This design was run with a modified .lib file in place of the original IHP SG13G2 PDK's. Gate delays, capacitances and power were changed (see the excerpt below), so these are not the results of the original IHP SG13G2. The PDK's .lef, .gds and wire RC files are unchanged.

[config.mk]
export PLATFORM = ihp-sg13g2
export DESIGN_NAME = ssb_sync_ctrl_flat
export DESIGN_NICKNAME = d
export VERILOG_FILES = /design/src/rtl/ssb_sync_ctrl_pkg.sv /design/src/rtl/ssb_sync_ctrl_if.sv /design/src/rtl/ssb_sync_ctrl_lock_tracker.sv /design/src/rtl/ssb_sync_ctrl.sv /design/src/flat_wrapper.sv
export SDC_FILE = /design/constraint.sdc
export NUM_CORES = 1
export LEC_CHECK = 0
export BUFFER_PORTS_ARGS = -buffer_cell sg13g2_buf_2
export CAP_MARGIN = 10
export CORE_MARGIN = 20
export CORE_UTILIZATION = 55
export CTS_BUF_LIST = sg13g2_buf_8 sg13g2_buf_16
export CTS_CLUSTER_SIZE = 7
export DETAILED_ROUTE_END_ITERATION = 10
export LIB_FILES = /design/modified/sg13g2_stdcell_typ_1p20V_25C.lib
export PLACE_DENSITY = 0.82
export SLEW_MARGIN = 0
export SYNTH_ARGS = -nofsm -noshare
export SYNTH_HDL_FRONTEND = slang
export SYNTH_SLANG_ARGS = --single-unit
[constraint.sdc]
create_clock -name clk_i -period 2.15 [get_ports clk_i]
set_clock_uncertainty 0.1 [all_clocks]
set_input_delay 0.1075 -clock clk_i [delete_from_list [all_inputs] [get_ports clk_i]]
set_output_delay 0.1075 -clock clk_i [all_outputs]
set_load 0.005 [all_outputs]
[src/rtl/ssb_sync_ctrl_pkg.sv]
// Shared types and constants for the SSB cell-search sequencer.
// Covers the state encoding, the N_id ranges and the N_id formula.
package sync_pkg;

  localparam int N_ID_W     = 10;
  localparam int N_ID_1_W   = 9;
  localparam int N_ID_1_MAX = 335;
  localparam int N_ID_2_MAX = 2;
  localparam int N_ID_MAX   = 1007;

  typedef enum logic [2:0] {
    IDLE     = 3'd0,
    WAIT_SSS = 3'd1,
    SKIP     = 3'd2,
    COLLECT  = 3'd3,
    WAIT_DET = 3'd4
  } sync_state_t;

  function automatic logic [N_ID_W-1:0] calc_n_id(input logic [N_ID_1_W-1:0] n_id_1,
                                                  input logic [1:0]          n_id_2);
    return N_ID_W'(n_id_1) * N_ID_W'(3) + N_ID_W'(n_id_2);
  endfunction

endpackage

[src/rtl/ssb_sync_ctrl_if.sv]
// Bundle of the PSS, FFT and SSS-detector signals around the sequencer.
// The master side is the environment, and the slave side is the sequencer.
interface ssb_sync_if
  import sync_pkg::*;
#(
  parameter int FFT_DW = 32
) ();

  logic [1:0]          N_id_2_i;
  logic                N_id_2_valid_i;
  logic                SSS_start_i;
  logic [FFT_DW-1:0]   fft_tdata_i;
  logic                fft_tvalid_i;
  logic [N_ID_1_W-1:0] det_N_id_1_i;
  logic                det_valid_i;

  logic [1:0]          N_id_2_o;
  logic                N_id_2_valid_o;
  logic                sss_bit_o;
  logic                sss_bit_valid_o;
  logic [N_ID_W-1:0]   N_id_o;
  logic                N_id_valid_o;
  logic                locked_o;
  logic                timeout_o;
  logic [2:0]          state_o;

  modport master (
    output N_id_2_i, N_id_2_valid_i, SSS_start_i, fft_tdata_i, fft_tvalid_i,
           det_N_id_1_i, det_valid_i,
    input  N_id_2_o, N_id_2_valid_o, sss_bit_o, sss_bit_valid_o, N_id_o,
           N_id_valid_o, locked_o, timeout_o, state_o
  );

  modport slave (
    input  N_id_2_i, N_id_2_valid_i, SSS_start_i, fft_tdata_i, fft_tvalid_i,
           det_N_id_1_i, det_valid_i,
    output N_id_2_o, N_id_2_valid_o, sss_bit_o, sss_bit_valid_o, N_id_o,
           N_id_valid_o, locked_o, timeout_o, state_o
  );

endinterface

[src/rtl/ssb_sync_ctrl_lock_tracker.sv]
// Tracks how many consecutive accepted SSBs produced the same N_id.
// locked is raised once LOCK_CNT consecutive results agree.
module ssb_lock_tracker
  import sync_pkg::*;
#(
  parameter int LOCK_CNT = 3
) (
  input  logic              clk_i,
  input  logic              reset_i,
  input  logic              i_update,
  input  logic              i_clear,
  input  logic [N_ID_W-1:0] i_N_id,
  output logic              o_locked
);

  localparam int CNT_W = $clog2(LOCK_CNT + 1);
  localparam logic [CNT_W-1:0] CNT_MAX = CNT_W'(LOCK_CNT);

  logic [N_ID_W-1:0] r_last;
  logic [CNT_W-1:0]  r_cnt;
  logic              r_locked;
  logic [CNT_W-1:0]  w_next;

  // A repeat of the stored N_id extends the run (saturating); anything else restarts it.
  always_comb begin
    w_next = CNT_W'(1);
    if (i_N_id == r_last)
      w_next = (r_cnt == CNT_MAX) ? CNT_MAX : r_cnt + CNT_W'(1);
  end

  always_ff @(posedge clk_i) begin
    if (reset_i) begin
      r_last   <= '0;
      r_cnt    <= '0;
      r_locked <= 1'b0;
    end else if (i_clear) begin
      r_cnt    <= '0;
      r_locked <= 1'b0;
    end else if (i_update) begin
      r_last   <= i_N_id;
      r_cnt    <= w_next;
      r_locked <= (w_next == CNT_MAX);
    end
  end

  assign o_locked = r_locked;

endmodule

[src/rtl/ssb_sync_ctrl.sv]
// Cell-search sequencer: it latches N_id_2 from a PSS peak and slices the SSS bins into bits.
// It then forms N_id from the SSS detector result and reports lock over successive SSBs.
module ssb_sync_ctrl
  import sync_pkg::*;
#(
  parameter int FFT_DW      = 32,
  parameter int SSS_START   = 64,
  parameter int SSS_LEN     = 127,
  parameter int TIMEOUT_CYC = 4096,
  parameter int LOCK_CNT    = 3
) (
  input logic       clk_i,
  input logic       reset_i,
  ssb_sync_if.slave bus
);

  localparam int BIN_W = $clog2((SSS_START > SSS_LEN ? SSS_START : SSS_LEN) + 1);
  localparam int TMO_W = $clog2(TIMEOUT_CYC + 1);
  localparam logic [BIN_W-1:0] SKIP_LAST = BIN_W'(SSS_START - 1);
  localparam logic [BIN_W-1:0] BITS_LAST = BIN_W'(SSS_LEN - 1);
  localparam logic [TMO_W-1:0] TMO_LAST  = TMO_W'(TIMEOUT_CYC - 1);

  sync_state_t       r_state;
  logic [BIN_W-1:0]  r_bin;
  logic [TMO_W-1:0]  r_tmo;
  logic [1:0]        r_N_id_2;
  logic              r_N_id_2_valid;
  logic              r_sss_bit;
  logic              r_sss_bit_valid;
  logic [N_ID_W-1:0] r_N_id;
  logic              r_N_id_valid;
  logic              r_timeout;

  logic              w_det;
  logic              w_accept;
  logic              w_tmo_evt;
  logic              w_clear;
  logic              w_locked;
  logic [N_ID_W-1:0] w_N_id;

  // SSS_start_i and det_valid_i take priority over an expiring timeout in the same cycle.
  assign w_det     = (r_state == WAIT_DET) && bus.det_valid_i;
  assign w_accept  = w_det && (bus.det_N_id_1_i <= N_ID_1_W'(N_ID_1_MAX));
  assign w_tmo_evt = (r_tmo == TMO_LAST) &&
                     (((r_state == WAIT_SSS) && !bus.SSS_start_i) ||
                      ((r_state == WAIT_DET) && !bus.det_valid_i));
  assign w_clear   = (w_det && !w_accept) || w_tmo_evt;
  assign w_N_id    = calc_n_id(bus.det_N_id_1_i, r_N_id_2);

  always_ff @(posedge clk_i) begin
    if (reset_i) begin
      r_state         <= IDLE;
      r_bin           <= '0;
      r_tmo           <= '0;
      r_N_id_2        <= '0;
      r_N_id_2_valid  <= 1'b0;
      r_sss_bit       <= 1'b0;
      r_sss_bit_valid <= 1'b0;
      r_N_id          <= '0;
      r_N_id_valid    <= 1'b0;
      r_timeout       <= 1'b0;
    end else begin
      r_N_id_2_valid  <= 1'b0;
      r_sss_bit_valid <= 1'b0;
      r_N_id_valid    <= 1'b0;
      r_timeout       <= 1'b0;
      case (r_state)
        IDLE: begin
          if (bus.N_id_2_valid_i && (bus.N_id_2_i <= 2'(N_ID_2_MAX))) begin
            r_N_id_2       <= bus.N_id_2_i;
            r_N_id_2_valid <= 1'b1;
            r_tmo          <= '0;
            r_state        <= WAIT_SSS;
          end
        end
        WAIT_SSS: begin
          if (bus.SSS_start_i) begin
            r_bin   <= '0;
            r_tmo   <= '0;
            r_state <= SKIP;
          end else if (w_tmo_evt) begin
            r_timeout <= 1'b1;
            r_tmo     <= '0;
            r_state   <= IDLE;
          end else begin
            r_tmo <= r_tmo + TMO_W'(1);
          end
        end
        SKIP: begin
          if (bus.fft_tvalid_i) begin
            if (r_bin == SKIP_LAST) begin
              r_bin   <= '0;
              r_tmo   <= '0;
              r_state <= COLLECT;
            end else begin
              r_bin <= r_bin + BIN_W'(1);
            end
          end
        end
        COLLECT: begin
          if (bus.fft_tvalid_i) begin
            r_sss_bit       <= ~bus.fft_tdata_i[FFT_DW/2-1];
            r_sss_bit_valid <= 1'b1;
            if (r_bin == BITS_LAST) begin
              r_bin   <= '0;
              r_tmo   <= '0;
              r_state <= WAIT_DET;
            end else begin
              r_bin <= r_bin + BIN_W'(1);
            end
          end
        end
        WAIT_DET: begin
          if (w_det) begin
            if (w_accept) begin
              r_N_id       <= w_N_id;
              r_N_id_valid <= 1'b1;
            end
            r_tmo   <= '0;
            r_state <= IDLE;
          end else if (w_tmo_evt) begin
            r_timeout <= 1'b1;
            r_tmo     <= '0;
            r_state   <= IDLE;
          end else begin
            r_tmo <= r_tmo + TMO_W'(1);
          end
        end
        default: r_state <= IDLE;
      endcase
    end
  end

  ssb_lock_tracker #(
    .LOCK_CNT (LOCK_CNT)
  ) u_lock (
    .clk_i    (clk_i),
    .reset_i  (reset_i),
    .i_update (w_accept),
    .i_clear  (w_clear),
    .i_N_id   (w_N_id),
    .o_locked (w_locked)
  );

  assign bus.N_id_2_o        = r_N_id_2;
  assign bus.N_id_2_valid_o  = r_N_id_2_valid;
  assign bus.sss_bit_o       = r_sss_bit;
  assign bus.sss_bit_valid_o = r_sss_bit_valid;
  assign bus.N_id_o          = r_N_id;
  assign bus.N_id_valid_o    = r_N_id_valid;
  assign bus.locked_o        = w_locked;
  assign bus.timeout_o       = r_timeout;
  assign bus.state_o         = r_state;

endmodule

[src/flat_wrapper.sv]
// flat-port wrapper written by rule: the top's interface ports become plain ports
module ssb_sync_ctrl_flat import sync_pkg::*;
#(
  parameter int FFT_DW      = 32,
  parameter int SSS_START   = 64,
  parameter int SSS_LEN     = 127,
  parameter int TIMEOUT_CYC = 4096,
  parameter int LOCK_CNT    = 3
)
  (clk_i, reset_i, bus_N_id_2_i, bus_N_id_2_valid_i, bus_SSS_start_i, bus_fft_tdata_i, bus_fft_tvalid_i, bus_det_N_id_1_i, bus_det_valid_i, bus_N_id_2_o, bus_N_id_2_valid_o, bus_sss_bit_o, bus_sss_bit_valid_o, bus_N_id_o, bus_N_id_valid_o, bus_locked_o, bus_timeout_o, bus_state_o);
  ssb_sync_if #(.FFT_DW(FFT_DW)) bus_i ();
  input logic clk_i;
  input logic reset_i;
  input wire logic [$bits(bus_i.N_id_2_i)-1:0] bus_N_id_2_i;
  input wire logic [$bits(bus_i.N_id_2_valid_i)-1:0] bus_N_id_2_valid_i;
  input wire logic [$bits(bus_i.SSS_start_i)-1:0] bus_SSS_start_i;
  input wire logic [$bits(bus_i.fft_tdata_i)-1:0] bus_fft_tdata_i;
  input wire logic [$bits(bus_i.fft_tvalid_i)-1:0] bus_fft_tvalid_i;
  input wire logic [$bits(bus_i.det_N_id_1_i)-1:0] bus_det_N_id_1_i;
  input wire logic [$bits(bus_i.det_valid_i)-1:0] bus_det_valid_i;
  output wire logic [$bits(bus_i.N_id_2_o)-1:0] bus_N_id_2_o;
  output wire logic [$bits(bus_i.N_id_2_valid_o)-1:0] bus_N_id_2_valid_o;
  output wire logic [$bits(bus_i.sss_bit_o)-1:0] bus_sss_bit_o;
  output wire logic [$bits(bus_i.sss_bit_valid_o)-1:0] bus_sss_bit_valid_o;
  output wire logic [$bits(bus_i.N_id_o)-1:0] bus_N_id_o;
  output wire logic [$bits(bus_i.N_id_valid_o)-1:0] bus_N_id_valid_o;
  output wire logic [$bits(bus_i.locked_o)-1:0] bus_locked_o;
  output wire logic [$bits(bus_i.timeout_o)-1:0] bus_timeout_o;
  output wire logic [$bits(bus_i.state_o)-1:0] bus_state_o;
  assign bus_i.N_id_2_i = bus_N_id_2_i;
  assign bus_i.N_id_2_valid_i = bus_N_id_2_valid_i;
  assign bus_i.SSS_start_i = bus_SSS_start_i;
  assign bus_i.fft_tdata_i = bus_fft_tdata_i;
  assign bus_i.fft_tvalid_i = bus_fft_tvalid_i;
  assign bus_i.det_N_id_1_i = bus_det_N_id_1_i;
  assign bus_i.det_valid_i = bus_det_valid_i;
  assign bus_N_id_2_o = bus_i.N_id_2_o;
  assign bus_N_id_2_valid_o = bus_i.N_id_2_valid_o;
  assign bus_sss_bit_o = bus_i.sss_bit_o;
  assign bus_sss_bit_valid_o = bus_i.sss_bit_valid_o;
  assign bus_N_id_o = bus_i.N_id_o;
  assign bus_N_id_valid_o = bus_i.N_id_valid_o;
  assign bus_locked_o = bus_i.locked_o;
  assign bus_timeout_o = bus_i.timeout_o;
  assign bus_state_o = bus_i.state_o;
  ssb_sync_ctrl #(.FFT_DW(FFT_DW), .SSS_START(SSS_START), .SSS_LEN(SSS_LEN), .TIMEOUT_CYC(TIMEOUT_CYC), .LOCK_CNT(LOCK_CNT)) u_core (.clk_i(clk_i), .reset_i(reset_i), .bus(bus_i));
endmodule
[ihp-sg13g2_excerpts/config.mk]
# Some lines of ihp-sg13g2/config.mk
# A value set with ?= is a default, which the design's own settings replace.
export DONT_USE_CELLS += \
sg13g2_lgcp_1 \
sg13g2_sighold \
sg13g2_slgcp_1 \
sg13g2_dfrbp_2
export MIN_ROUTING_LAYER    ?= Metal2
export MAX_ROUTING_LAYER    ?= Metal5
[ihp-sg13g2_excerpts/tech.lef]
# Some lines of ihp-sg13g2/lef/sg13g2_tech.lef
LAYER Metal1
  TYPE ROUTING ;
  DIRECTION HORIZONTAL ;
  PITCH 0.42 ;
  WIDTH 0.16 ;
END Metal1
LAYER Metal2
  TYPE ROUTING ;
  DIRECTION VERTICAL ;
  PITCH 0.48 ;
  WIDTH 0.20 ;
END Metal2
LAYER Metal3
  TYPE ROUTING ;
  DIRECTION HORIZONTAL ;
  PITCH 0.42 ;
  WIDTH 0.20 ;
END Metal3
LAYER Metal4
  TYPE ROUTING ;
  DIRECTION VERTICAL ;
  PITCH 0.48 ;
  WIDTH 0.20 ;
END Metal4
LAYER Metal5
  TYPE ROUTING ;
  DIRECTION HORIZONTAL ;
  PITCH 0.42 ;
  WIDTH 0.20 ;
END Metal5
# Some lines of ihp-sg13g2/lef/sg13g2_stdcell.lef
SITE CoreSite
  CLASS CORE ;
  SIZE 0.48 BY 3.78 ;
END CoreSite
[ihp-sg13g2_excerpts/setRC.tcl]
# Some lines of ihp-sg13g2/setRC.tcl
# kohm/um and pF/um, for estimates until the routed wires are extracted.
set_layer_rc -layer Metal2 -resistance 2.53519E-03 -capacitance 1.69121E-04
set_layer_rc -layer Metal3 -resistance 1.54329E-03 -capacitance 1.82832E-04
set_layer_rc -layer Metal4 -resistance 6.31424E-04 -capacitance 1.66454E-04
set_layer_rc -layer Metal5 -resistance 6.84051E-04 -capacitance 8.57431E-05
set_wire_rc -signal -resistance 2.07259E-03 -capacitance 1.73072E-04
set_wire_rc -clock -resistance 2.48603E-03 -capacitance 1.44812E-04
[ihp-sg13g2_excerpts/modified/cells.lib]
/* modified .lib (not the original values) */
/* Excerpt of the modified library that the flow read. Cells: for some kinds of gate, the type with
   the most instances after synthesis (run 1). Some cells of the worst setup path after layout (run
   1) are included. Some of that path's arcs have their delay table, with only the index points near
   the path's slews and loads. Of an arc's conditions, only those that set its delay on the path are
   kept. Further tables are examples, with their first few index points only. Other cells,
   attributes and tables are omitted. */
/* /design/modified/sg13g2_stdcell_typ_1p20V_25C.lib (modified) */
library (sg13g2_stdcell_typ_1p20V_25C) {
  delay_model : table_lookup;
  capacitive_load_unit (1,pf);
  leakage_power_unit : "1pW";
  time_unit : "1ns";
  voltage_unit : "1V";
  input_threshold_pct_fall : 50;
  input_threshold_pct_rise : 50;
  nom_voltage : 1.2;
  output_threshold_pct_fall : 50;
  output_threshold_pct_rise : 50;
  slew_lower_threshold_pct_fall : 20;
  slew_lower_threshold_pct_rise : 20;
  slew_upper_threshold_pct_fall : 80;
  slew_upper_threshold_pct_rise : 80;
  power_lut_template (POWER_7x7ds1) {
    variable_1 : input_transition_time;
    variable_2 : total_output_net_capacitance;
  }
  lu_table_template (TIMING_DELAY_7x7ds1) {
    variable_1 : input_net_transition;
    variable_2 : total_output_net_capacitance;
  }
  power_lut_template (passive_POWER_7x1ds1) {
    variable_1 : input_transition_time;
  }
  cell (sg13g2_a21o_1) {
    area : 12.7008;
    pin (X) {
      direction : "output";
      function : "((A1*A2)+B1)";
      timing () {
        related_pin : "A1";
        timing_sense : positive_unate;
        timing_type : combinational;
        when : "!B1";
        cell_fall (TIMING_DELAY_7x7ds1) {
          index_1 ("0.0186, 0.0966");
          index_2 ("0.001, 0.0234, 0.039");
          values ( \
            "0.11688, 0.197701, 0.243051", \
            "0.154831, 0.236512, 0.282086" \
          );
        }
      }
    }
    pin (A1) {
      direction : "input";
      capacitance : 0.00385896;
    }
    pin (A2) {
      direction : "input";
      capacitance : 0.00398642;
    }
    pin (B1) {
      direction : "input";
      capacitance : 0.00373691;
    }
  }
  cell (sg13g2_a21oi_1) {
    area : 9.072;
    cell_leakage_power : 127.069;
    pin (Y) {
      direction : "output";
      function : "!((A1*A2)+B1)";
      timing () {
        related_pin : "A2";
        timing_sense : negative_unate;
        timing_type : combinational;
        cell_rise (TIMING_DELAY_7x7ds1) {
          index_1 ("0.0186, 0.0966");
          index_2 ("0.001, 0.0234, 0.039");
          values ( \
            "0.0697808, 0.236793, 0.351533", \
            "0.105568, 0.278939, 0.393859" \
          );
        }
      }
      internal_power () {
        related_pin : "B1";
        rise_power (POWER_7x7ds1) {
          index_1 ("0.0186, 0.0966");
          index_2 ("0.001, 0.0234");
          values ( \
            "0.00317488, 0.00380834", \
            "0.00309073, 0.00345601" \
          );
        }
      }
    }
    pin (A1) {
      direction : "input";
      capacitance : 0.00427977;
    }
    pin (A2) {
      direction : "input";
      capacitance : 0.00433028;
    }
    pin (B1) {
      direction : "input";
      capacitance : 0.00408717;
    }
  }
  cell (sg13g2_a221oi_1) {
    area : 14.5152;
    pin (Y) {
      direction : "output";
      function : "!((A1*A2)+(B1*B2)+C1)";
      timing () {
        related_pin : "B1";
        timing_sense : negative_unate;
        timing_type : combinational;
        when : "(A1 * !A2 * B2 * !C1)";
        cell_rise (TIMING_DELAY_7x7ds1) {
          index_1 ("0.0186, 0.0966, 0.174");
          index_2 ("0.001, 0.0234");
          values ( \
            "0.121203, 0.376215", \
            "0.155073, 0.413957", \
            "0.179814, 0.446935" \
          );
        }
      }
    }
    pin (A1) {
      direction : "input";
      capacitance : 0.0042125;
    }
    pin (A2) {
      direction : "input";
      capacitance : 0.00426351;
    }
    pin (B1) {
      direction : "input";
      capacitance : 0.00415283;
    }
    pin (B2) {
      direction : "input";
      capacitance : 0.00428924;
    }
    pin (C1) {
      direction : "input";
      capacitance : 0.00405538;
    }
  }
  cell (sg13g2_and2_1) {
    area : 9.072;
    cell_leakage_power : 134.858;
    pin (X) {
      direction : "output";
      function : "(A*B)";
      timing () {
        related_pin : "A";
        timing_sense : positive_unate;
        timing_type : combinational;
        cell_rise (TIMING_DELAY_7x7ds1) {
          index_1 ("0.0186, 0.0966, 0.174");
          index_2 ("0.001, 0.0234");
          values ( \
            "0.0742532, 0.151292", \
            "0.110306, 0.188434", \
            "0.133964, 0.213018" \
          );
        }
      }
    }
    pin (A) {
      direction : "input";
      capacitance : 0.00284767;
    }
    pin (B) {
      direction : "input";
      capacitance : 0.00284045;
    }
  }
  cell (sg13g2_buf_1) {
    area : 7.2576;
    cell_leakage_power : 89.3568;
    pin (X) {
      direction : "output";
      function : "A";
      timing () {
        related_pin : "A";
        timing_sense : positive_unate;
        timing_type : combinational;
        cell_rise (TIMING_DELAY_7x7ds1) {
          index_1 ("0.0186, 0.0966, 0.174");
          index_2 ("0.001, 0.0234");
          values ( \
            "0.0397607, 0.092252", \
            "0.0663794, 0.119382", \
            "0.0830304, 0.136623" \
          );
        }
      }
    }
    pin (A) {
      direction : "input";
      capacitance : 0.00314611;
    }
  }
  cell (sg13g2_dfrbpq_1) {
    area : 48.9888;
    cell_leakage_power : 668.776;
    pin (Q) {
      direction : "output";
      function : "IQ";
      timing () {
        related_pin : "CLK";
        timing_sense : non_unate;
        timing_type : rising_edge;
        cell_fall (TIMING_DELAY_7x7ds1) {
          index_1 ("0.0186, 0.0966");
          index_2 ("0.001, 0.0234, 0.039, 0.0648");
          values ( \
            "0.129599, 0.175659, 0.204734, 0.252722", \
            "0.161191, 0.207357, 0.236547, 0.284509" \
          );
        }
      }
    }
    pin (CLK) {
      direction : "input";
      capacitance : 0.00318513;
      internal_power () {
        rise_power (passive_POWER_7x1ds1) {
          index_1 ("0.0186, 0.0966");
          values ( \
            "0.0145818, 0.0140719" \
          );
        }
      }
    }
    pin (D) {
      direction : "input";
      capacitance : 0.00163256;
    }
    pin (RESET_B) {
      direction : "input";
      capacitance : 0.00584966;
    }
    ff (IQ,IQN) {
      clear : "RESET_B'";
      clocked_on : "CLK";
      next_state : "D";
    }
  }
  cell (sg13g2_inv_1) {
    area : 5.4432;
    cell_leakage_power : 91.3546;
    pin (Y) {
      direction : "output";
      function : "!(A)";
      timing () {
        related_pin : "A";
        timing_sense : negative_unate;
        timing_type : combinational;
        cell_rise (TIMING_DELAY_7x7ds1) {
          index_1 ("0.0186, 0.0966");
          index_2 ("0.001, 0.0234, 0.039");
          values ( \
            "0.0152179, 0.0628237, 0.0948214", \
            "0.0294767, 0.0942605, 0.127533" \
          );
        }
      }
    }
    pin (A) {
      direction : "input";
      capacitance : 0.00272408;
    }
  }
  cell (sg13g2_mux2_1) {
    area : 18.144;
    cell_leakage_power : 187.218;
    pin (X) {
      direction : "output";
      function : "(!S*A0)+(S*A1)";
      timing () {
        related_pin : "A0";
        timing_sense : positive_unate;
        timing_type : combinational;
        cell_rise (TIMING_DELAY_7x7ds1) {
          index_1 ("0.0186, 0.0966, 0.174");
          index_2 ("0.001, 0.0234, 0.039");
          values ( \
            "0.099536, 0.188509, 0.244435", \
            "0.144279, 0.233672, 0.289719", \
            "0.174726, 0.265244, 0.321472" \
          );
        }
      }
    }
    pin (A0) {
      direction : "input";
      capacitance : 0.00255811;
    }
    pin (A1) {
      direction : "input";
      capacitance : 0.00265384;
    }
    pin (S) {
      direction : "input";
      capacitance : 0.00464629;
    }
  }
  cell (sg13g2_nand2b_1) {
    area : 9.072;
    cell_leakage_power : 168.49;
    pin (Y) {
      direction : "output";
      function : "!(!A_N*B)";
    }
    pin (A_N) {
      direction : "input";
      capacitance : 0.00316147;
    }
    pin (B) {
      direction : "input";
      capacitance : 0.00426577;
    }
  }
  cell (sg13g2_nand3_1) {
    area : 9.072;
    pin (Y) {
      direction : "output";
      function : "!(A*B*C)";
      timing () {
        related_pin : "A";
        timing_sense : negative_unate;
        timing_type : combinational;
        cell_fall (TIMING_DELAY_7x7ds1) {
          index_1 ("0.0966, 0.174, 0.3294");
          index_2 ("0.001, 0.0234");
          values ( \
            "0.0555365, 0.173665", \
            "0.0685066, 0.201863", \
            "0.0865168, 0.248966" \
          );
        }
      }
    }
    pin (A) {
      direction : "input";
      capacitance : 0.00406048;
    }
    pin (B) {
      direction : "input";
      capacitance : 0.00424338;
    }
    pin (C) {
      direction : "input";
      capacitance : 0.00420063;
    }
  }
  cell (sg13g2_nor2_1) {
    area : 7.2576;
    cell_leakage_power : 62.1926;
    pin (Y) {
      direction : "output";
      function : "!(A+B)";
      internal_power () {
        related_pin : "B";
        rise_power (POWER_7x7ds1) {
          index_1 ("0.0186, 0.0966");
          index_2 ("0.001, 0.0234, 0.039");
          values ( \
            "0.00255497, 0.00303285, 0.00303571", \
            "0.00245955, 0.00274313, 0.00278376" \
          );
        }
      }
    }
    pin (A) {
      direction : "input";
      capacitance : 0.00398329;
    }
    pin (B) {
      direction : "input";
      capacitance : 0.00382397;
    }
  }
  cell (sg13g2_nor4_1) {
    area : 10.8864;
    pin (Y) {
      direction : "output";
      function : "!(A+B+C+D)";
      timing () {
        related_pin : "D";
        timing_sense : negative_unate;
        timing_type : combinational;
        cell_fall (TIMING_DELAY_7x7ds1) {
          index_1 ("0.3294, 0.6408");
          index_2 ("0.001, 0.0234, 0.039");
          values ( \
            "0.093112, 0.24128, 0.304814", \
            "0.116527, 0.32866, 0.415789" \
          );
        }
      }
    }
    pin (A) {
      direction : "input";
      capacitance : 0.00391264;
    }
    pin (B) {
      direction : "input";
      capacitance : 0.00393393;
    }
    pin (C) {
      direction : "input";
      capacitance : 0.00389375;
    }
    pin (D) {
      direction : "input";
      capacitance : 0.00371069;
    }
  }
  cell (sg13g2_o21ai_1) {
    area : 9.072;
    cell_leakage_power : 100.046;
    pin (Y) {
      direction : "output";
      function : "!((A1+A2)*B1)";
      timing () {
        related_pin : "A1";
        timing_sense : negative_unate;
        timing_type : combinational;
        cell_rise (TIMING_DELAY_7x7ds1) {
          index_1 ("0.0186, 0.0966");
          index_2 ("0.001, 0.0234, 0.039");
          values ( \
            "0.0534732, 0.178902, 0.264787", \
            "0.0762786, 0.204826, 0.290938" \
          );
        }
      }
    }
    pin (A1) {
      direction : "input";
      capacitance : 0.00350641;
    }
    pin (A2) {
      direction : "input";
      capacitance : 0.00347422;
    }
    pin (B1) {
      direction : "input";
      capacitance : 0.00333802;
    }
  }
  cell (sg13g2_or2_1) {
    area : 9.072;
    cell_leakage_power : 95.3628;
    pin (X) {
      direction : "output";
      function : "(A+B)";
      timing () {
        related_pin : "A";
        timing_sense : positive_unate;
        timing_type : combinational;
        cell_fall (TIMING_DELAY_7x7ds1) {
          index_1 ("0.0966, 0.174, 0.3294");
          index_2 ("0.001, 0.0234");
          values ( \
            "0.103775, 0.159424", \
            "0.121206, 0.178286", \
            "0.146485, 0.206469" \
          );
        }
      }
    }
    pin (A) {
      direction : "input";
      capacitance : 0.0025675;
    }
    pin (B) {
      direction : "input";
      capacitance : 0.002389;
    }
  }
  cell (sg13g2_tiehi) {
    area : 7.2576;
    cell_leakage_power : 72.002;
    pin (L_HI) {
      direction : "output";
      function : "1";
    }
  }
  cell (sg13g2_xnor2_1) {
    area : 14.5152;
    cell_leakage_power : 171.395;
    pin (Y) {
      direction : "output";
      function : "!(A^B)";
      timing () {
        related_pin : "A";
        timing_sense : non_unate;
        timing_type : combinational;
        cell_rise (TIMING_DELAY_7x7ds1) {
          index_1 ("0.0186, 0.0966");
          index_2 ("0.001, 0.0234");
          values ( \
            "0.0538521, 0.184551", \
            "0.0811184, 0.216397" \
          );
        }
      }
    }
    pin (A) {
      direction : "input";
      capacitance : 0.00803916;
    }
    pin (B) {
      direction : "input";
      capacitance : 0.00727628;
    }
  }
}
Results with the modified .lib:
======== The excerpt's cells in the synthesized netlist (run 1) ========
instances and area
  cell type         number  area of all instances (sq um)
  nor2_1            59      428.2
  dfrbpq_1          43      2106.5
  a21oi_1           33      299.4
  o21ai_1           26      235.9
  xnor2_1           18      261.3
  inv_1             18      98.0
  and2_1            16      145.2
  nand2b_1          15      136.1
  nand3_1           15      136.1
  buf_1             12      87.1
  a21o_1            7       88.9
  a221oi_1          6       87.1
  or2_1             6       54.4
  mux2_1            5       90.7
  nor4_1            4       43.5
  tiehi             1       7.3
  other types (14)  97      1044.8
  total             381     5350.4

======== Worst setup path after layout (run 1), arc by arc ========
With extracted wires. A load is pins plus wire; the timer also models wire resistance, so a delay can differ from the table's value at that load.
launch
  path kind ............................... reg2reg
  launch clock arrival .................... 0.1433 ns
arcs
  cell type  pins    edge in and out  input wire delay (ns)  slew at the input (ns)  fanout  load (pF)  cell delay (ns)
  dfrbpq_1   CLK->Q  rise->fall       0.0000                 0.0230                  8       0.0365     0.2013
  or2_1      A->X    fall->fall       0.0011                 0.0985                  2       0.0096     0.1256
  a21o_1     A1->X   fall->fall       0.0001                 0.0396                  2       0.0140     0.1738
  a221oi_1   B1->Y   fall->rise       0.0002                 0.0748                  5       0.0234     0.4031
  nor4_1     D->Y    rise->fall       0.0002                 0.4383                  1       0.0044     0.1268
  or4_1      B->X    fall->fall       0.0000                 0.1029                  1       0.0090     0.2044
  nor4_2     B->Y    fall->rise       0.0001                 0.0505                  3       0.0147     0.2268
  nand3_1    A->Y    rise->fall       0.0002                 0.2090                  1       0.0050     0.0977
  a21oi_1    A2->Y   fall->rise       0.0000                 0.0751                  1       0.0043     0.1209
end of the path
  arrival time ............................ 1.8258 ns
  data required time ...................... 2.0819 ns
  setup slack ............................. 0.2561 ns

Results with the modified .lib:
==> results.md, run 1 <==
- Status: complete, no violations
- Pre-antenna DRT Iters: 4
- Critical path startpoint category: flop
- Hold Fails Final Rpt: 0
- Most common cell in the netlist: nor2_1
- Power Dens Cells: 387 nW/um^2
- Area Overhead vs Synth: 17.8%
- Largest delay share family, worst path: simple AND/OR/NAND/NOR gates
- Tap cells: 0
- DR WL/cell: 19.7 um
- Flop pwr share: 61.0%
- Largest net degree at the start of global routing: 9
- Total gr overflow: 0
- Compound-Gate Fraction of Synth Area: 15.0%
- XOR/XNOR Fraction of Synth Area: around 8.1%
- RR Endpoint: u_core.u_lock.r_cnt[1]
- Comb pwr share: 15.2%
- Layout cell share with drive strength beyond 1: 10.1%
- Core area: 9300 um^2
- Synth Warn #: 1
- Worst-path fanout max: 8
- Hold Crit Class: in2reg
- Mux contribution to synthesized area: about 1.7%
- DRT iter0 DRCs: 177
- CP startpoint: u_core.bus.N_id_2_o[1]
- Cts repair resizes: 0
- Reg2reg start: u_core.bus.N_id_2_o[1]
- Mean area per synthesized cell: 14.0 um^2
- Gr usage total: 6.90%
- TritonCTS buffer count: 9
- Final setup TNS: 0 ns
- Worst R2R Setup Slack: 0.26 ns
- Synth top area share: 39.4%
- WS Path Type: reg2reg
- Maximum vdd drop: between 0.003 and 0.004 V
- Switching share of total power: between 10% and 20%
- Synth area leader: dfrbpq_1
- Crit-path slowest cell: a221oi_1
- Crit path required time: between 2 and 2.5 ns
- Global-route wire length before repair: 15.7 mm
- Post-synthesis cell type count: 30
- Worst r2r path cells: 8
- Fmax achieved: 528 MHz
- WP buf/inv: 0
- Clk pwr share: 23.8%
- CP Depth: 8
- Antenna-violating nets left: 0
- Max Slew Vio Count: 0
- Buffers on Ports: 38
- Final Setup Violations: 0
- Width of the die: between 100 and 150 um
- Number of global-route vias before repair: 2720
- Synthesized area: ~5400 um^2
- Post-synthesis simple-gate area fraction: 31.4%
- Net switching power: 0.000456 W
- Initial antenna violation count: 0
- Post-DP HPWL: 7.63 mm
- Combinational family with the most area after synthesis: simple AND/OR/NAND/NOR gates
- # DRC: 0
- Final worst-path setup slack: 0.256 ns
- Clk slew on worst S/H paths: 0.02 ns
- # H-tree levels: 3
- Final WL: between 9 and 10 mm
- CTS root buf: buf_8
- I/O pin total: 70
- Routability congestion estimate from global placement: 0.489
- Final Critical Period: 1.89 ns
- ANT cells: 0
- Number of vias per cell: 5.84
- Worst path max stage delay: 0.40 ns
- Final period util: 88.1%
- Synth area leaders: dfrbpq_1 39%, nor2_1 8.0%, a21oi_1 5.6%, xnor2_1 4.9%, o21ai_1 4.4%
- Max-fanout violation count: 0
- Via count: ~2800
- Sequential share of the synthesized area: 39.4%
- Commonest cells post-synth: 59 x nor2_1, 43 x dfrbpq_1, 33 x a21oi_1
- Clk Latency, worst-skew pair: 0.14 ns
- Gate Count Post-Synth: 381
- Max clock buf depth: 2
- P_leak: around 250 nW
- FF+latch count, synth: 43
- Die Ht: ~140 um
- RSZ-0062 raised after global routing: no
- Worst-path cell chain: or2_1, a21o_1, a221oi_1, nor4_1, or4_1, nor4_2, nand3_1, a21oi_1
- Worst slack at placement: 0.225 ns
- Max capacitance violation total: 0
- Internal: 0.00199 W
- Nets@finish: 530
- Top FF cell, synth: dfrbpq_1
- Worst setup EP type: flop
- Starting Density: 57.5%
- CTS tree: done
- Sink Count: 43
- Die ar.: 19200 um^2
- Worst-margin pin slew: 0.438 ns
- # rows: 25
- Worst slew margin: 82.5%
- Crit path DAT: 1.83 ns
- Crit path capture: u_core.u_lock.r_cnt[1]
how the worst min path moves through the flow:
stage / start / to / slack, ns / cells after the start
5_1_grt: bus_fft_tvalid_i / u_core.bus.sss_bit_valid_o / 0.07 / 3
4_1_cts: bus_fft_tvalid_i / u_core.bus.sss_bit_valid_o / 0.05 / 3
2_1_floorplan: bus_fft_tvalid_i / u_core.bus.sss_bit_valid_o / 0.12 / 2
3_3_place_gp: u_core.r_tmo[12] / u_core.r_tmo[12] / 0.14 / 2
3_5_place_dp: u_core.u_lock.o_locked / u_core.u_lock.o_locked / 0.14 / 2
6_report: bus_fft_tvalid_i / u_core.bus.sss_bit_valid_o / 0.06 / 3
worst reg2reg max path: stages, from the launching register on:
cell,delay (ns)
dfrbpq_1,0.20
or2_1,0.13
a21o_1,0.17
a221oi_1,0.40
nor4_1,0.13
or4_1,0.20
nor4_2,0.23
nand3_1,0.10
a21oi_1,0.12
through the flow:
stage	cell area, um^2	cells	hold WS [ns]	utilization, %	total power [W]
6_report	6310	484	0.0599	67.8	0.00244
5_1_grt	6310	484	0.0692	67.8	0.00251
4_1_cts	6310	484	0.0548	67.8	0.00245
3_5_place_dp	6050	469	0.142	65.1	0.00187
3_3_place_gp	6050	469	0.141	65.1	0.00186
2_1_floorplan	5660	423	0.120	-	0.00178
power by group through the flow:
stage	sequential, W	clock, W	combinational [W]
final	0.00149	0.000582	0.000370
after global routing	0.00149	0.000618	0.000402
after CTS	0.00149	0.000592	0.000368
after detailed placement	0.00150	0	0.000364
after global placement	0.00150	0	0.000358
after floorplan	0.00150	0	0.000283
metal layers:
metal / vias to the layer above / GRT usage (%) / wire length [um]
Metal5: - / 0 / 0
Metal1: 1512 / - / -
Metal3: 72 / 9.97 / 3860
Metal2: 1242 / 18.7 / 5320
Metal4: 0 / 0 / 352
layout by cell type (no fill, tap or decap), types with 4 or more instances in the layout:
cell type	count
nor2b_1	8
a21oi_1	33
buf_8	9
xnor2_1	18
nor3_1	17
nor2_1	59
and2_1	16
xor2_1	12
buf_2	38
a221oi_1	6
or2_1	6
a21o_1	7
tiehi	43
and4_1	4
mux2_1	5
dfrbpq_1	43
inv_1	23
buf_1	25
nor4_1	4
nand3_1	15
a22oi_1	7
o21ai_1	26
nand3b_1	6
nand2_1	15
nand2b_1	15
nand4_1	14
logic make-up (layout without fill, tap and decap cells):
family / after synthesis / after routing
other: 1 / 43
and+or+nand+nor: 187 / 187
muxes: 5 / 5
xor gates and xnor gates: 30 / 30
buffers and inverters: 35 / 96
AOI/OAI and AO/OA: 80 / 80
DFF: 43 / 43
sequential cells by signal (all words and copies together) (netlist names):
signal and count:
u_core.r_tmo 13, u_core.u_lock.r_last 8, u_core.r_bin 7, u_core.bus.state_o 3
u_core.bus.N_id_2_o 2, u_core.bus.N_id_o 2, u_core.u_lock.r_cnt 2, u_core.bus.N_id_2_valid_o 1
u_core.bus.N_id_valid_o 1, u_core.bus.sss_bit_o 1, u_core.bus.sss_bit_valid_o 1, u_core.bus.timeout_o 1
u_core.u_lock.o_locked 1
layout make-up:
type / instances / area [um^2]
Multi-Input combinational cell: 302 / 3010
Fill cell: 490 / 2990
Sequential cell: 43 / 2110
Timing Repair Buffer: 64 / 543
Tie cell: 43 / 312
Clock buffer: 9 / 212
Inverter: 18 / 98.0
Clock inverter: 5 / 27.2
what timing repair did:
action                    CTS  global route
hold endpoints to repair    1             0
setup buffers               0             0
hold buffers                1             0
No activity file was read; power rests on OpenSTA's default activity.
==> run 2: changes to the inputs <==
--- a/config.mk
+++ b/config.mk
@@ -9,7 +9,6 @@
 export CAP_MARGIN = 10
 export CORE_MARGIN = 20
 export CORE_UTILIZATION = 55
-export CTS_BUF_LIST = sg13g2_buf_8 sg13g2_buf_16
 export CTS_CLUSTER_SIZE = 7
 export DETAILED_ROUTE_END_ITERATION = 10
 export LIB_FILES = /design/modified/sg13g2_stdcell_typ_1p20V_25C.lib
Results with the modified .lib:
==> results.md, run 2 (synthesis results as in run 1) <==
- Highest routed layer: Metal4
- CTS root buf: buf_4
- Worst R2R Setup Slack: 0.26 ns
- Comb pwr share: 16.4%
- RSZ-0062 raised after global routing: no
- Antenna-violating nets left: 0
- # H-tree levels: 3
- TritonCTS buffer count: 9
- Max capacitance violation total: 0
- Die Ht: 139 um
- Crit path required time: 2.12 ns
- Crit path capture: u_core.u_lock.r_cnt[1]
- Fmax achieved: 529 MHz
- Setup bufs post-CTS: 0
- Power Dens Cells: 361 nW/um^2
- CTS tree: done
- Clk slew on worst S/H paths: ~0.04 ns
- Via count: 2827
- WS Path Type: reg2reg
- Nets@finish: 530
- Status: complete, no violations
- Cts repair resizes: 0
- Total gr overflow: 0
- Internal: 0.00183 W
- Net switching power: 0.000421 W
- Worst setup EP type: flop
- Worst-margin pin slew: around 0.44 ns
- DR WL/cell: 19.6 um
- Clk pwr share: 17.6%
- Die ar.: slightly below 20000 um^2
- Metal4 Wirelength: 316 um
- Global-route wire length before repair: 15.7 mm
- Multi-input logic area: 3010 um^2
- Final Critical Period: around 1.9 ns
- CP startpoint: u_core.bus.N_id_2_o[1]
- Number of vias per cell: 5.84
- Largest register FFs: 13
- Hold Fails Final Rpt: 0
- # rows: 25
- Final WL: 9.50 mm
- Routability congestion estimate from global placement: 0.489
- Largest net degree at the start of global routing: 9
- Core area: between 9000 and 10000 um^2
- Tap cells: 0
- Worst-path fanout max: 8
- WL Metal2: 5.34 mm
- Fin cells: approximately 480
- Max clock buf depth: 2
- DRT iter0 DRCs: 182
- Fill count: 493
- Final Setup Violations: 0
- Starting Density: 57.5%
- Register area: 2110 um^2
- Highest-count cells in the layout ignoring fill and taps: 59 x nor2_1, 43 x dfrbpq_1, 43 x tiehi, 38 x buf_2, 33 x a21oi_1
- I/O pin total: 70
- Width of the die: 139 um
- Reg2reg start: u_core.bus.N_id_2_o[1]
- Hold Crit Class: in2reg
- Area Overhead vs Synth: 16.5%
- Clk Latency, worst-skew pair: 0.18 ns
- Gr usage total: about 6.9%
- Critical path startpoint category: flop
- Inst Count DP: around 470
- Final period util: 88.0%
- Post-DP HPWL: 7.63 mm
- Worst slew margin: 82.3%
- Commonest non-fill, non-tap cell in the layout: nor2_1
- Worst r2r path cells: 8
- Largest regs: u_core.r_tmo: 13 flops, u_core.u_lock.r_last: 8 flops, u_core.r_bin: 7 flops
- ANT cells: 0
- Buffers on Ports: 38
- Pre-antenna DRT Iters: 4
- # DRC: 0
- Metal3 wire len: just under 4 mm
- Max Slew Vio Count: 0
- Crit path DAT: between 1.5 and 2 ns
- Layout cell share with drive strength beyond 1: 10.1%
- P_leak: about 250 nW
- Max-fanout violation count: 0
- Sink Count: 43
- Number of global-route vias before repair: 2729
- Flop pwr share: 66.0%
- Largest Register: u_core.r_tmo
- Switching share of total power: 18.7%
- Post-CTS Hold Fix Bufs: 1
- WHS: 0.0189 ns
- Final setup TNS: 0 ns
- Initial antenna violation count: 0
- Maximum vdd drop: roughly 0.0057 V
- RR Endpoint: u_core.u_lock.r_cnt[1]
[run 2: cell count changes in the layout (fill, tap and decap cells not counted)]
cell and delta:
buf_1 +5, buf_4 +9, buf_8 -9, inv_1 -5
[run 2: how the worst min path moves through the flow]
stage / start / to / slack (ns) / cells past startpoint
5_1_grt: bus_fft_tvalid_i / u_core.bus.sss_bit_valid_o / 0.02 / 3
2_1_floorplan: bus_fft_tvalid_i / u_core.bus.sss_bit_valid_o / 0.12 / 2
4_1_cts: bus_fft_tvalid_i / u_core.bus.sss_bit_valid_o / 0.009 / 3
3_3_place_gp: u_core.r_tmo[12] / u_core.r_tmo[12] / 0.14 / 2
3_5_place_dp: u_core.u_lock.o_locked / u_core.u_lock.o_locked / 0.14 / 2
6_report: bus_fft_tvalid_i / u_core.bus.sss_bit_valid_o / 0.02 / 3
[run 2: stage by stage]
stage               setup WS, ns  util, %  instance area (um^2)  total power [W]
floorplan                  0.479        -                  5660          0.00178
global placement           0.252     65.1                  6050          0.00186
detailed placement         0.225     65.1                  6050          0.00187
CTS                        0.272     67.0                  6230          0.00226
global route              0.0896     67.0                  6230          0.00232
finish                     0.258     67.0                  6230          0.00225
[run 2: per-layer routing]
metal,up-vias,track usage [%]
Metal1,1510,-
Metal2,1252,19.0
Metal3,65,9.83
Metal4,0,0
Metal5,-,0
[run 2: cell type report]
cell class              instances  share of cell area (%)
tie cells                      43                    5.01
multi-input cells             302                    48.2
repair buffers                 64                    8.70
clock buffers                  14                    2.68
inverters                      18                    1.57
flip-flops and latches         43                    33.8
[run 2: power groups by stage]
stage               Sequential [W]  Clock, W  Combinational, W
floorplan                  0.00150         0          0.000283
global placement           0.00150         0          0.000358
detailed placement         0.00150         0          0.000364
CTS                        0.00149  0.000408          0.000367
global route               0.00149  0.000436          0.000401
finish                     0.00149  0.000396          0.000370
[run 2: critical path: stages, from the launching register on]
cell and delay, ns:
dfrbpq_1 0.20, or2_1 0.12, a21o_1 0.17, a221oi_1 0.41, nor4_1 0.13, or4_1 0.20
nor4_2 0.23, nand3_1 0.10, a21oi_1 0.12
==> run 3: changes to the inputs <==
--- a/config.mk
+++ b/config.mk
@@ -7,7 +7,7 @@
 export LEC_CHECK = 0
 export BUFFER_PORTS_ARGS = -buffer_cell sg13g2_buf_2
 export CAP_MARGIN = 10
-export CORE_MARGIN = 20
+export CORE_MARGIN = 24
 export CORE_UTILIZATION = 55
 export CTS_CLUSTER_SIZE = 7
 export DETAILED_ROUTE_END_ITERATION = 10
==> constraint.sdc (replaced) <==
create_clock -name clk_i -period 2.15 [get_ports clk_i]
set_clock_uncertainty 0.1 [all_clocks]
set_input_delay 0 -clock clk_i [delete_from_list [all_inputs] [get_ports clk_i]]
set_output_delay 0 -clock clk_i [all_outputs]
set_load 0.005 [all_outputs]
Results with the modified .lib:
==> results.md, run 3 (synthesis results as in run 1) <==
- Status: complete, no violations
- Power Dens Cells: 358 nW/um^2
- Post-DP HPWL: 7.84 mm
- CTS root buf: buf_4
- Clk slew on worst S/H paths: 0.04 ns
- Area Overhead vs Synth: 18.8%
- Nets@finish: about 540
- Largest net degree at the start of global routing: 9
- Largest register FFs: 13
- Layout cell share with drive strength beyond 1: 10.1%
- I/O pin total: 70
- Largest regs: u_core.r_tmo: 13 flops, u_core.u_lock.r_last: 8 flops, u_core.r_bin: 7 flops
- WS Path Type: reg2reg
- Hold Crit Class: in2reg
- Number of vias per cell: ~5.8
- WP buf/inv: 1
- Global-route wire length before repair: around 17 mm
- # DRC: 0
- CTS tree: done
- Antenna-violating nets left: 0
- Max Slew Vio Count: 0
- Worst-path fanout max: 8
- Highest-count cells in the layout ignoring fill and taps: 59 x nor2_1, 43 x dfrbpq_1, 43 x tiehi, 39 x buf_2, 33 x a21oi_1
- WHS: 0.0147 ns
- Tap cells: 0
- Via count: about 2800
- Fill count: about 500
- Gr usage total: 6.52%
- Maximum vdd drop: 0.00293 V
- Buffers on Ports: 38
- Starting Density: a little under three fifths
- Largest delay share family, worst path: simple AND/OR/NAND/NOR gates
- Worst path max stage delay: approximately 0.33 ns
- Max-fanout violation count: 0
- Reg2reg start: u_core.bus.N_id_2_o[1]
- Commonest non-fill, non-tap cell in the layout: nor2_1
- Worst r2r path cells: 9
- Final Critical Period: between 1.5 and 2 ns
- Final WL: 9.90 mm
- Fmax achieved: 511 MHz
- Worst setup EP type: flop
- Largest Register: u_core.r_tmo
- Final Power: 0.00227 W
- CP Depth: 9
- Clk Latency, worst-skew pair: approximately 0.19 ns
- Total gr overflow: 0
- Crit path DAT: around 2.0 ns
- RSZ-0062 raised after global routing: no
- Worst slew margin: 81.2%
- Critical path startpoint category: flop
- # rows: 25
- Min-delay src: bus_N_id_2_i[0]
- Sink Count: 43
- Core area: 9300 um^2
- RR Endpoint: u_core.u_lock.r_cnt[0]
- Routability congestion estimate from global placement: 0.511
- Max clock buf depth: 2
- Hold Path Sink: u_core.bus.N_id_2_o[0]
- DR WL/cell: roughly 20 um
- Hold Path Depth: 3
- Cts repair resizes: 0
- Die Ht: 147 um
- Crit-path slowest cell: a221oi_1
- Die ar.: 21500 um^2
- Hold Fails Final Rpt: 0
- Final period util: between 90% and 100%
- Worst R2R Setup Slack: about 0.19 ns
- Width of the die: 147 um
- Final setup TNS: 0 ns
- Max capacitance violation total: 0
- P_leak: roughly 240 nW
- Final Setup Violations: 0
- TritonCTS buffer count: 9
- Number of global-route vias before repair: 2806
- # H-tree levels: 3
- Initial antenna violation count: 0
- Pre-antenna DRT Iters: 4
- DRT iter0 DRCs: 142
- Crit path required time: 2.14 ns
- ANT cells: 0
- Worst-path cell chain: buf_1, or2_1, a221oi_1, o21ai_1, and4_1, a21o_1, nor4_2, nand4_1, nor2b_1
- Worst-margin pin slew: 0.470 ns
## run 3: what timing repair did
action | in CTS | in global routing
hold buffers | 7 | 0
endpoints found under the setup margin | 0 | 1
hold endpoints to repair | 10 | 0
setup buffers | 0 | 3
## run 3: area by class of cell
class                           instances  area (um^2)  share of cell area, %
Timing Repair Buffer                   73          664                   10.5
Tie cell                               43          312                   4.91
Multi-Input combinational cell        302         3010                   47.3
Inverter                               18         98.0                   1.54
Clock buffer                           14          167                   2.63
Sequential cell                        43         2110                   33.2
## run 3: through the flow
stage                     worst slack [ns]  std cells  instance area (um^2)  util (%)
after CTS                            0.206        490                  6330      68.1
after detailed placement             0.223        469                  6050      65.1
final                                0.192        493                  6350      68.3
after global routing               0.00418        493                  6350      68.3
after global placement               0.269        469                  6050      65.1
after floorplan                      0.479        423                  5660         -
## run 3: power breakdown
part	internal (W)	switching, W	total, W
Combinational	0.000176	0.000211	0.000387
Clock	0.000199	0.000200	0.000399
Sequential	0.00147	0.0000186	0.00149
Total	0.00184	0.000430	0.00227
## run 3: worst max-delay path by stage
stage	startpoint	endpoint	slack [ns]
after floorplan	u_core.bus.N_id_2_o[1]	u_core.u_lock.r_cnt[0]	0.48
after global placement	u_core.bus.N_id_2_o[1]	u_core.u_lock.r_cnt[0]	0.27
after detailed placement	u_core.bus.N_id_2_o[1]	u_core.u_lock.r_cnt[1]	0.22
after CTS	u_core.bus.N_id_2_o[1]	u_core.u_lock.r_cnt[1]	0.21
after global routing	u_core.bus.N_id_2_o[1]	u_core.u_lock.r_cnt[1]	0.004
final	u_core.bus.N_id_2_o[1]	u_core.u_lock.r_cnt[0]	0.19
## run 3: layer usage
layer	track usage, %	up-vias	wire length, um
Metal1	-	1533	-
Metal5	0	-	0
Metal4	0	0	291
Metal3	9.26	66	4090
Metal2	17.8	1250	5520
## run 3: worst reg2reg max path: cells and delay by family (launching register included)
family | cells | stage delay, ns
buffers and inverters | 1 | 0.15
AND/OR/NAND/NOR | 5 | 0.73
AO/OA/AOI/OAI | 3 | 0.67
flip-flops | 1 | 0.20
